[src/rtl/debug_dump_sequencer.sv]
// Debug dump sequencer: streams PC, register bank and (with DUMP_DATA_MEM_EN)
// data memory out over a byte-wide UART, MSB first per word.
module debug_dump_sequencer #(
  parameter int BYTE    = 8,
  parameter int DWORD   = 32,
  parameter int RB_ADDR = 5,
  parameter int ADDR    = 5
) (
  input  logic               i_clock,
  input  logic               i_reset,
  input  logic               i_start,
  input  logic [DWORD-1:0]   i_pc_value,
  input  logic [DWORD-1:0]   i_rb_data,
  input  logic [DWORD-1:0]   i_mem_data,
  input  logic               i_tx_done,
  output logic [RB_ADDR-1:0] o_rb_addr,
  output logic               o_rb_read_enable,
  output logic [ADDR-1:0]    o_mem_addr,
  output logic               o_mem_read_enable,
  output logic               o_mem_du_flag,
  output logic [BYTE-1:0]    o_tx_data,
  output logic               o_tx_start,
  output logic               o_busy,
  output logic               o_done
);

  localparam int NB = DWORD / BYTE;
  localparam int CW = (NB > 1) ? $clog2(NB) : 1;
  localparam logic [CW-1:0] LAST_B = CW'(NB - 1);
  localparam logic [RB_ADDR-1:0] RB_LAST = '1;

  typedef enum logic [2:0] {
    IDLE, PC_SEND, RB_READ, RB_SEND,
    MEM_READ, MEM_SEND, FINISH
  } state_t;

  state_t           state;
  logic [DWORD-1:0] word;
  logic [CW-1:0]    nbyte;
  logic             pend;
  logic             rd_wait;
  logic             sending;
  logic             byte_ack;
  logic             word_end;

  assign sending = (state == PC_SEND) ||
                   (state == RB_SEND) ||
                   (state == MEM_SEND);

  // a done coincident with our own start belongs to an earlier byte
  assign byte_ack = pend && i_tx_done && !o_tx_start;
  assign word_end = byte_ack && (nbyte == LAST_B);

`ifdef DUMP_DATA_MEM_EN
  localparam logic [ADDR-1:0] MEM_LAST = '1;
`else
  logic unused_mem;
  assign unused_mem        = ^i_mem_data;
  assign o_mem_addr        = '0;
  assign o_mem_read_enable = 1'b0;
  assign o_mem_du_flag     = 1'b0;
`endif

  always_ff @(posedge i_clock) begin
    if (i_reset) begin
      state            <= IDLE;
      word             <= '0;
      nbyte            <= '0;
      pend             <= 1'b0;
      rd_wait          <= 1'b0;
      o_rb_addr        <= '0;
      o_rb_read_enable <= 1'b0;
      o_tx_data        <= '0;
      o_tx_start       <= 1'b0;
      o_busy           <= 1'b0;
      o_done           <= 1'b0;
`ifdef DUMP_DATA_MEM_EN
      o_mem_addr        <= '0;
      o_mem_read_enable <= 1'b0;
      o_mem_du_flag     <= 1'b0;
`endif
    end else begin
      o_tx_start       <= 1'b0;
      o_done           <= 1'b0;
      o_rb_read_enable <= 1'b0;
`ifdef DUMP_DATA_MEM_EN
      o_mem_read_enable <= 1'b0;
`endif
      if (sending) begin
        if (!pend) begin
          o_tx_start <= 1'b1;
          o_tx_data  <= word[DWORD-1 -: BYTE];
          word       <= word << BYTE;
          pend       <= 1'b1;
        end else if (byte_ack) begin
          pend  <= 1'b0;
          nbyte <= word_end ? '0 : nbyte + CW'(1);
        end
      end
      unique case (state)
        IDLE: begin
          if (i_start) begin
            word      <= i_pc_value;
            nbyte     <= '0;
            pend      <= 1'b0;
            o_rb_addr <= '0;
            o_busy    <= 1'b1;
            state     <= PC_SEND;
`ifdef DUMP_DATA_MEM_EN
            o_mem_addr <= '0;
`endif
          end
        end
        PC_SEND: begin
          if (word_end) begin
            o_rb_read_enable <= 1'b1;
            rd_wait          <= 1'b0;
            state            <= RB_READ;
          end
        end
        RB_READ: begin
          if (!rd_wait) begin
            rd_wait <= 1'b1;
          end else begin
            word    <= i_rb_data;
            rd_wait <= 1'b0;
            state   <= RB_SEND;
          end
        end
        RB_SEND: begin
          if (word_end) begin
            if (o_rb_addr == RB_LAST) begin
`ifdef DUMP_DATA_MEM_EN
              o_mem_read_enable <= 1'b1;
              o_mem_du_flag     <= 1'b1;
              state             <= MEM_READ;
`else
              o_done <= 1'b1;
              state  <= FINISH;
`endif
            end else begin
              o_rb_addr        <= o_rb_addr + RB_ADDR'(1);
              o_rb_read_enable <= 1'b1;
              state            <= RB_READ;
            end
          end
        end
`ifdef DUMP_DATA_MEM_EN
        MEM_READ: begin
          if (!rd_wait) begin
            rd_wait <= 1'b1;
          end else begin
            word    <= i_mem_data;
            rd_wait <= 1'b0;
            state   <= MEM_SEND;
          end
        end
        MEM_SEND: begin
          if (word_end) begin
            if (o_mem_addr == MEM_LAST) begin
              o_done <= 1'b1;
              state  <= FINISH;
            end else begin
              o_mem_addr        <= o_mem_addr + ADDR'(1);
              o_mem_read_enable <= 1'b1;
              state             <= MEM_READ;
            end
          end
        end
`endif
        FINISH: begin
          o_busy <= 1'b0;
          state  <= IDLE;
`ifdef DUMP_DATA_MEM_EN
          o_mem_du_flag <= 1'b0;
`endif
        end
        default: state <= IDLE;
      endcase
    end
  end

endmodule

[config.mk]
export PLATFORM = asap7
export DESIGN_NAME = debug_dump_sequencer
export DESIGN_NICKNAME = d
export VERILOG_FILES = /design/src/rtl/debug_dump_sequencer.sv
export SDC_FILE = /design/constraint.sdc
export NUM_CORES = 1
export LEC_CHECK = 0
export BUFFER_PORTS_ARGS = -buffer_cell BUFx2_ASAP7_75t_R
export CORE_UTILIZATION = 40
export CORNER = BC
export CTS_CLUSTER_DIAMETER = 40
export DETAILED_ROUTE_END_ITERATION = 8
export PLACE_DENSITY_LB_ADDON = 0.2
export SKIP_LAST_GASP = 1
export SLEW_MARGIN = 20
export SYNTH_ARGS = -nofsm -noshare
export SYNTH_HDL_FRONTEND = slang
export SYNTH_SLANG_ARGS = --single-unit
[constraint.sdc]
# times in ps, capacitances in fF
create_clock -name i_clock -period 250 [get_ports i_clock]
set_input_delay 50 -clock i_clock [delete_from_list [all_inputs] [get_ports i_clock]]
set_output_delay 50 -clock i_clock [all_outputs]
set_load 0.5 [all_outputs]
==> results of run 1 <==
[worst max path at each step]
stage / slack (ps) / cells past startpoint / end / start
2_1_floorplan: 61 / 6 / o_rb_addr[3]$_SDFFE_PP0P_ / i_tx_done
3_3_place_gp: 30 / 5 / word[10]$_SDFF_PP0_ / state[2]$_SDFFE_PP0P_
3_5_place_dp: 29 / 5 / word[15]$_SDFF_PP0_ / state[2]$_SDFFE_PP0P_
4_1_cts: 28 / 5 / word[10]$_SDFF_PP0_ / state[2]$_SDFFE_PP0P_
5_1_grt: 17 / 5 / word[10]$_SDFF_PP0_ / state[2]$_SDFFE_PP0P_
6_report: 25 / 5 / word[16]$_SDFF_PP0_ / state[2]$_SDFFE_PP0P_
[cell usage in the layout, fill, tap and decap left out]
| master | count |
|---|---|
| INVx6 | 1 |
| AND4x2 | 1 |
| BUFx2 | 89 |
| OA21x2 | 1 |
| AND2x4 | 1 |
| AOI22x1 | 10 |
| OA211x2 | 11 |
| OR5x1 | 3 |
| AOI21x1 | 9 |
| BUFx4f | 1 |
| AO21x1 | 8 |
| AO32x1 | 2 |
| AO21x2 | 20 |
| AOI211x1 | 25 |
| INVx1 | 26 |
| OR4x1 | 2 |
| BUFx6f | 4 |
| AND4x1 | 4 |
| NOR2x1 | 6 |
| AND2x2 | 28 |
| BUFx3 | 3 |
| DFFHQNx1 | 56 |
| OAI21x1 | 3 |
| OR2x2 | 3 |
| XOR2x2 | 1 |
| OR3x1 | 15 |
| BUFx12 | 1 |
| NAND2x1 | 12 |
| INVx2 | 1 |
| AND3x1 | 5 |
| AO22x1 | 24 |
| OAI22x1 | 1 |
| TIELOx1 | 7 |
[metrics by stage]
step,power [mW],area (µm²),setup WS [ps],util
finish,0.759,50.2,24.5,0.474
global route,0.784,50.2,16.7,0.474
CTS,0.764,50.2,28.0,0.474
detailed placement,0.590,49.3,29.3,0.466
global placement,0.589,49.3,30.1,0.466
floorplan,0.559,43.5,60.7,-
[flip-flops by register name, indices dropped and copies added, names as in the netlist]
register / count
o_tx_data: 8
o_busy: 1
word: 32
state: 3
rd_wait: 1
o_done: 1
o_rb_read_enable: 1
nbyte: 2
pend: 1
o_rb_addr: 5
o_tx_start: 1
[power groups by stage]
stage	Combinational (mW)	Clock, mW	Sequential, mW
5_1_grt	0.188	0.194	0.401
2_1_floorplan	0.152	0	0.407
3_3_place_gp	0.178	0	0.411
3_5_place_dp	0.179	0	0.412
4_1_cts	0.179	0.186	0.399
6_report	0.178	0.183	0.399
[cell families (layout without fill, tap and decap cells)]
family	Yosys count	count (layout)	share of synthesized area
AO/OA/AOI/OAI	114	114	0.345
AND/OR/NAND/NOR	80	80	0.168
buffers and inverters	62	126	0.105
flip-flops	56	56	0.378
other	1	7	0.00101
XOR/XNOR	1	1	0.00371
[layout make-up]
type	count	share of cell area
clock inverters	1	0.00233
multi-input cells	195	0.445
tie cells	7	0.00610
clock buffers	7	0.0142
repair buffers	91	0.139
well taps	76	0.0442
inverters	27	0.0238
flip-flops and latches	56	0.326
[tightest hold or removal path: cells and delay by family]
family                 cells  cell delay [ps]
AO/OA/AOI/OAI              2               14
buffers and inverters      1               11
[layer usage]
layer / vias to the layer above / global-route usage
M1: 1241 / -
M2: 1571 / 0.155
M3: 152 / 0.125
M4: 59 / 0.0274
M5: 0 / 0.0207
M6: 0 / 0
M7: - / 0
==> results.py, run 1 <==
metrics = {
    "finish": {
        "final-seq-area_um2": 16.3,
        "nFillCells": 561,
        "drive_gt1_frac": 0.432,
        "fin_nets": 483,
        "multiInputGateArea_um2": 22.3,
        "antenna_cells": 0,
        "area_growth_pct": 16.1,
        "fin_cells": 460,
    },
    "power_and_ir_drop": {
        "switching_power_mw": 0.215,
        "power.density_mw_per_mm2": 15100,
        "p_clk_frac": 0.241,
        "p_comb_frac": 0.234,
        "p_leak_nw": 28.3,
        "power_frac_seq": 0.526,
        "peakVddDrop_mv": 4.40,
        "internal_power_mw": 0.544,
        "switching_share": 0.284,
    },
    "critical_path": {
        "cpPeakStageDelay_ps": 68,
        "endpoint_kind": "register",
        "arrival_ps": 262,
        "cp.required_ps": 287,
        "crit_path_cell_trace": "NOR2x1 -> OR3x1 -> BUFx3 -> AOI211x1 -> AO21x2",
        "worst-path-buf-inv": 1,
        "crit_path_max_fanout": 13,
        "crit_family": "simple AND/OR/NAND/NOR gates",
        "rr_worst_depth": 5,
        "timing.rr.start": "state[2]$_SDFFE_PP0P_",
        "regToRegSetupSlack_ps": 25,
        "critPathLaunchType": "register",
        "crit_slowest_cell": "DFFHQNx1",
        "critPathKind": "register to register",
        "r2r_end": "word[16]$_SDFF_PP0_",
    },
    "die": {
        "start_util": 0.408,
        "die_h_um": 12.4,
        "design.die.area_um2": 154,
        "io_pins": 124,
        "core_um2": 106,
        "row_count": 38,
        "die_w_um": 12.4,
    },
    "synthesis": {
        "synth-seq-area-share": 0.378,
        "yosysMostFrequentCell": "DFFHQNx1",
        "synth_top_cell_area_share": 0.378,
        "syn_inst": 314,
        "ys_types": 32,
        "synthTopCellsByArea": "DFFHQNx1 (38%), AOI211x1 (10%), AO22x1 (7.3%), AND2x2 (5.7%), AO21x2 (4.7%)",
        "yosysWarnings": 1,
        "ys.flop_type": "DFFHQNx1",
        "async_reset_ff_frac": 0,
        "syn_avg_cell_area_um2": 0.138,
        "synth_top_area_cell": "DFFHQNx1",
        "syn_area_um2": 43.2,
        "yosys_register_bits": 56,
        "synth_common_cells": "DFFHQNx1 (56), AND2x2 (28), INVx1 (26)",
    },
    "cts": {
        "cts_htree_levels": 2,
        "clock_latency_ps": 45,
        "clockBufferDepth": 2,
        "clkTransAtPathRegs_ps": 40,
        "cts_buffers": 5,
        "cts.sinks": 56,
        "cts_setup_buffers": 0,
        "cts_tree": "done",
        "postCtsHoldBufs": 0,
        "cts_resized": 0,
        "root_buffer": "BUFx2",
    },
    "detailed_routing": {
        "route.detailed.drc": 0,
        "ant_nets": 0,
        "m4_length_um": 76,
        "dr.max_layer_used": "M5",
        "drt_pass1_iterations": 3,
        "drtIter0Drc": 94,
        "vias": 3023,
        "routed_wl_um": 822,
        "routedWlPerCell_um": 1.79,
        "wl_m3_um": 372,
        "m2Wirelength_um": 332,
        "via_per_inst": 6.57,
    },
    "timing": {
        "min_period_ps": 225,
        "slew_violations": 0,
        "period_share": 0.902,
        "fmax_mhz": 4440,
        "skew_ps": 5.08,
        "rsz0062_at_grt": "no",
        "worst_hold_slack_ps": 15.4,
        "setup_viol": 0,
        "relSlewSlack": 0.751,
        "tightest_slew_ps": 79.7,
        "hold_viol": 0,
        "setup-tns-final_ps": 0,
    },
    "hold_path": {
        "worstHoldPathCells": 3,
        "min_path_type": "primary input to register",
        "min_to": "word[7]$_SDFF_PP0_",
        "worstHoldStart": "i_rb_data[7]",
    },
    "global_routing": {
        "overflow": 0,
        "track_usage": 0.0667,
        "grt_pass1_vias": 2993,
        "grt_pass1_wl_um": 1340,
        "grt_start_max_net_pins": 50,
    },
    "placed_design": {
        "gp_congestion": 0.518,
        "dp_hpwl_um": 605,
        "dp_cells": 452,
        "io_buffers": 84,
    },
    "outcome": {
        "status": "finished, final reports clean",
    },
    "run": {
        "max_cap_viol_count": 0,
    },
}
No activity file was read; power rests on OpenSTA's default activity.
==> run 2, diff against run 1 <==
- BUFFER_PORTS_ARGS: -buffer_cell BUFx2_ASAP7_75t_R -> -buffer_cell BUFx4_ASAP7_75t_R
- CELL_PAD_IN_SITES_DETAIL_PLACEMENT: unset -> 0
- CELL_PAD_IN_SITES_GLOBAL_PLACEMENT: unset -> 1
- CORE_UTILIZATION: 40 -> 39
- GPL_TIMING_DRIVEN: unset -> 0
==> results.py, run 2 (same netlist as run 1, synthesis figures left out) <==
metrics = {
    "timing": {
        "setup_viol": 0,
        "skew_ps": 5.73,
        "slew_violations": 0,
        "tightest_slew_ps": 48.9,
        "setup-tns-final_ps": 0,
        "min_period_ps": 202,
        "hold_viol": 0,
        "fmax_mhz": 4960,
        "relSlewSlack": 0.847,
        "worst_hold_slack_ps": 19.4,
        "rsz0062_at_grt": "no",
        "setup_ws_ps": 48.4,
        "period_share": 0.806,
    },
    "run": {
        "max_cap_viol_count": 0,
    },
    "detailed_routing": {
        "route.detailed.drc": 0,
        "ant_nets": 0,
        "drtIter0Drc": 84,
        "via_per_inst": 6.52,
        "drt_pass1_iterations": 3,
        "routedWlPerCell_um": 1.89,
        "routed_wl_um": 918,
        "vias": 3174,
    },
    "finish": {
        "mostFrequentLayoutCell": "BUFx4",
        "nFillCells": 589,
        "drive_gt1_frac": 0.470,
        "fin_cells": 487,
        "antenna_cells": 0,
        "fin_nets": 510,
        "mostFrequentLayoutCells": "BUFx4 (83), DFFHQNx1 (56), AND2x2 (28)",
        "regMostFlops": "word",
        "reg_top3": "word x32, o_tx_data x8, o_rb_addr x5",
        "largest_register_ffs": 32,
        "area_growth_pct": 28.2,
    },
    "critical_path": {
        "regToRegSetupSlack_ps": 48,
        "timing.rr.start": "state[0]$_SDFFE_PP0P_",
        "worstSetupEndpoint": "o_tx_data[0]$_SDFFE_PP0P_",
        "arrival_ps": 239,
        "cpPeakStageDelay_ps": 48,
        "critPathLaunchType": "register",
        "endpoint_kind": "register",
        "r2r_end": "o_tx_data[0]$_SDFFE_PP0P_",
        "critPathKind": "register to register",
        "crit_path_cell_trace": "BUFx3 -> INVx1 -> OA211x2 -> BUFx3 -> BUFx4f -> NAND2x1 -> OA211x2",
        "crit_path_start": "state[0]$_SDFFE_PP0P_",
        "crit_path_max_fanout": 10,
        "crit_slowest_cell": "DFFHQNx1",
        "cp.required_ps": 288,
        "rr_worst_depth": 7,
    },
    "global_routing": {
        "grt_busiest_layer": "M2",
        "grt_start_max_net_pins": 20,
        "grt_pass1_wl_um": 1440,
        "track_usage": 0.0735,
        "use_m3": 0.139,
        "m2_usage": 0.169,
        "grtUsagem4": 0.0276,
        "overflow": 0,
        "grt_pass1_vias": 3140,
    },
    "placed_design": {
        "dp_hpwl_um": 727,
        "io_buffers": 83,
        "dp_cells": 479,
        "gp_congestion": 0.532,
        "pre_cts_ws_ps": 34.8,
    },
    "cts": {
        "postCtsHoldBufs": 0,
        "cts.sinks": 56,
        "cts_htree_levels": 2,
        "clock_latency_ps": 47,
        "cts_buffers": 5,
        "cts_tree": "done",
        "clkTransAtPathRegs_ps": 42,
        "root_buffer": "BUFx2",
        "clockBufferDepth": 2,
        "cts_setup_buffers": 0,
        "cts_resized": 0,
    },
    "die": {
        "io_pins": 124,
        "start_util": 0.402,
        "die_h_um": 12.5,
        "design.die.area_um2": 157,
        "die_w_um": 12.5,
        "core_um2": 107,
        "row_count": 38,
    },
    "power_and_ir_drop": {
        "switching_share": 0.280,
        "peakVddDrop_mv": 4.77,
        "p_total_mw": 0.828,
        "p_clk_frac": 0.260,
        "power.density_mw_per_mm2": 14900,
        "internal_power_mw": 0.596,
        "power_frac_seq": 0.481,
        "p_comb_frac": 0.259,
        "p_leak_nw": 33.8,
        "switching_power_mw": 0.232,
    },
    "hold_path": {
        "min_path_type": "primary input to register",
    },
    "outcome": {
        "status": "finished, final reports clean",
    },
}
[run 2: cell type report]
class,count,area (µm²),area share
multi-input combinational,195,22.3,0.403
tap,76,2.22,0.0400
buffer,35,3.32,0.0600
inverter,27,1.20,0.0216
clock buffer,6,0.802,0.0145
timing repair buffer,83,8.47,0.153
sequential,56,16.3,0.295
tie,7,0.306,0.00553
clock inverter,2,0.437,0.00790
[run 2: how the worst min path moves through the flow]
stage,cells past startpoint,start,to,slack (ps)
3_3_place_gp,1,o_rb_addr[4]$_SDFFE_PP0P_,o_rb_addr[4]$_SDFFE_PP0P_,36
6_report,3,i_rb_data[4],word[4]$_SDFF_PP0_,19
2_1_floorplan,1,o_rb_addr[4]$_SDFFE_PP0P_,o_rb_addr[4]$_SDFFE_PP0P_,35
3_5_place_dp,1,o_rb_addr[4]$_SDFFE_PP0P_,o_rb_addr[4]$_SDFFE_PP0P_,36
5_1_grt,3,i_rb_data[7],word[7]$_SDFF_PP0_,17
4_1_cts,3,i_rb_data[4],word[4]$_SDFF_PP0_,19
[run 2: power by group through the flow]
| stage | logic, mW | registers (mW) | clock network (mW) |
|---|---|---|---|
| 6_report | 0.215 | 0.398 | 0.215 |
| 2_1_floorplan | 0.152 | 0.407 | 0 |
| 4_1_cts | 0.216 | 0.398 | 0.218 |
| 5_1_grt | 0.225 | 0.400 | 0.228 |
| 3_3_place_gp | 0.215 | 0.410 | 0 |
| 3_5_place_dp | 0.216 | 0.410 | 0 |
[run 2: per-stage QoR]
stage / instance area [µm²] / utilization
4_1_cts: 55.4 / 0.515
6_report: 55.4 / 0.515
3_5_place_dp: 54.2 / 0.504
5_1_grt: 55.4 / 0.515
3_3_place_gp: 54.2 / 0.504
2_1_floorplan: 43.5 / -
[run 2: critical path: cells and delay by family (launching register included)]
| family | cells | cell delay, ps |
|---|---|---|
| AO/OA/AOI/OAI | 2 | 53 |
| buffers and inverters | 4 | 80 |
| flip-flops | 1 | 48 |
| AND/OR/NAND/NOR | 1 | 9 |
[run 2: layer usage]
| layer | wire length [µm] | vias up |
|---|---|---|
| M1 | - | 1295 |
| M2 | 368 | 1662 |
| M3 | 418 | 165 |
| M4 | 83 | 52 |
| M5 | 47 | 0 |
| M6 | 0 | 0 |
| M7 | 0 | - |
==> run 3, diff against run 2 <==
- CORE_UTILIZATION: 39 -> 35
- clock period: 250 -> 180 ps (I/O delays scaled with it)
==> results.py, run 3 (same netlist as run 1, synthesis figures left out) <==
metrics = {
    "timing": {
        "tightest_slew_ps": 51.4,
        "period_share": 0.998,
        "skew_ps": 3.66,
        "hold_viol": 0,
        "min_period_ps": 180,
        "setup_ws_ps": 0.391,
        "fmax_mhz": 5570,
        "setup_viol": 0,
        "setup-tns-final_ps": 0,
        "rsz0062_at_grt": "yes",
        "worst_hold_slack_ps": 6.49,
        "slew_violations": 0,
        "relSlewSlack": 0.839,
    },
    "cts": {
        "clockBufferDepth": 2,
        "clock_latency_ps": 47,
        "cts.sinks": 56,
        "cts_htree_levels": 2,
        "clkTransAtPathRegs_ps": 25,
        "postCtsHoldBufs": 0,
        "root_buffer": "BUFx4",
        "cts_tree": "done",
        "cts_buffers": 5,
    },
    "detailed_routing": {
        "m4_length_um": 79,
        "wl_m3_um": 458,
        "route.detailed.drc": 0,
        "drt_pass1_iterations": 3,
        "vias": 3242,
        "routedWlPerCell_um": 1.95,
        "dr.max_layer_used": "M5",
        "via_per_inst": 6.37,
        "routed_wl_um": 992,
        "ant_nets": 0,
        "m2Wirelength_um": 398,
        "drtIter0Drc": 69,
    },
    "die": {
        "start_util": 0.361,
        "row_count": 40,
        "core_um2": 120,
        "io_pins": 124,
        "design.die.area_um2": 172,
        "die_w_um": 13.1,
        "die_h_um": 13.1,
    },
    "critical_path": {
        "crit_path_max_fanout": 4,
        "endpoint_kind": "register",
        "regToRegSetupSlack_ps": 0.4,
        "arrival_ps": 217,
        "critPathKind": "register to register",
        "critPathLaunchType": "register",
        "cp.required_ps": 218,
    },
    "outcome": {
        "status": "finished, final reports clean",
    },
    "finish": {
        "nFillCells": 630,
        "final_cell_area_um2": 57.2,
        "mostFrequentLayoutCells": "BUFx4 (88), DFFHQNx1 (56), AND2x2 (28)",
        "final_core_util": 0.479,
        "multiInputGateArea_um2": 22.4,
        "drive_gt1_frac": 0.503,
        "largest_register_ffs": 32,
        "antenna_cells": 0,
        "fin_cells": 509,
        "regMostFlops": "word",
        "area_growth_pct": 32.5,
        "final-seq-area_um2": 16.3,
        "mostFrequentLayoutCell": "BUFx4",
        "reg_top3": "word x32, o_tx_data x8, o_rb_addr x5",
        "fin_nets": 529,
    },
    "power_and_ir_drop": {
        "p_total_mw": 1.10,
        "peakVddDrop_mv": 6.65,
        "p_leak_nw": 36.5,
        "power.density_mw_per_mm2": 19200,
    },
    "placed_design": {
        "dp_hpwl_um": 744,
        "io_buffers": 83,
        "pre_cts_ws_ps": -17.9,
        "dp_cells": 483,
        "gp_congestion": 0.527,
        "placed_area_um2": 54.4,
    },
    "global_routing": {
        "overflow": 0,
        "track_usage": 0.0708,
        "grt_start_max_net_pins": 17,
        "grt_pass1_wl_um": 1510,
        "grt_pass1_vias": 3179,
    },
    "run": {
        "max_cap_viol_count": 0,
    },
    "hold_path": {
        "min_path_type": "primary input to register",
    },
}
run 3: final timing paths:
kind                             startpoint                         to  depth (start not counted)
setup / recovery      state[1]$_SDFFE_PP0P_        nbyte[1]$_SDFF_PP0_                          7
hold / removal                 i_rb_data[2]         word[2]$_SDFF_PP0_                          3
setup reg to reg      state[1]$_SDFFE_PP0P_        nbyte[1]$_SDFF_PP0_                          7
hold reg to reg   o_rb_addr[4]$_SDFFE_PP0P_  o_rb_addr[4]$_SDFFE_PP0P_                          1
run 3: timing repair:
action                                  CTS  global route
cloned                                    2             2
resized for setup                        11             8
endpoints found under the setup margin   41            42
setup buffers                            10             6
pin swaps                                11             6
run 3: worst max-delay path, stage by stage, from the launching register on:
cell      delay [ps]
DFFHQNx1          41
BUFx6f            16
BUFx3             14
NOR2x1            11
OR4x1             32
OR2x2             21
XOR2x2            24
AND2x2            14
run 3: cell type report:
cell class	instances	area share
clock inverters	2	0.00255
multi-input cells	195	0.391
plain buffers	34	0.0639
clock buffers	5	0.00892
inverters	27	0.0214
flip-flops and latches	56	0.285
tie cells	7	0.00535
well taps	80	0.0408
repair buffers	103	0.181
run 3: per-layer routing:
layer	up-vias	GRT usage
M4	53	0.0291
M1	1332	-
M2	1695	0.155
M7	-	0
M5	0	0.0276
M6	0	0
M3	162	0.137
run 3: where the power goes:
group          internal [mW]  total [mW]  leakage, nW  switching (mW)
Sequential             0.526       0.550         9.10          0.0245
Clock                 0.0738       0.227        0.478           0.153
Combinational          0.192       0.323         27.0           0.131
Total                  0.792        1.10         36.5           0.308
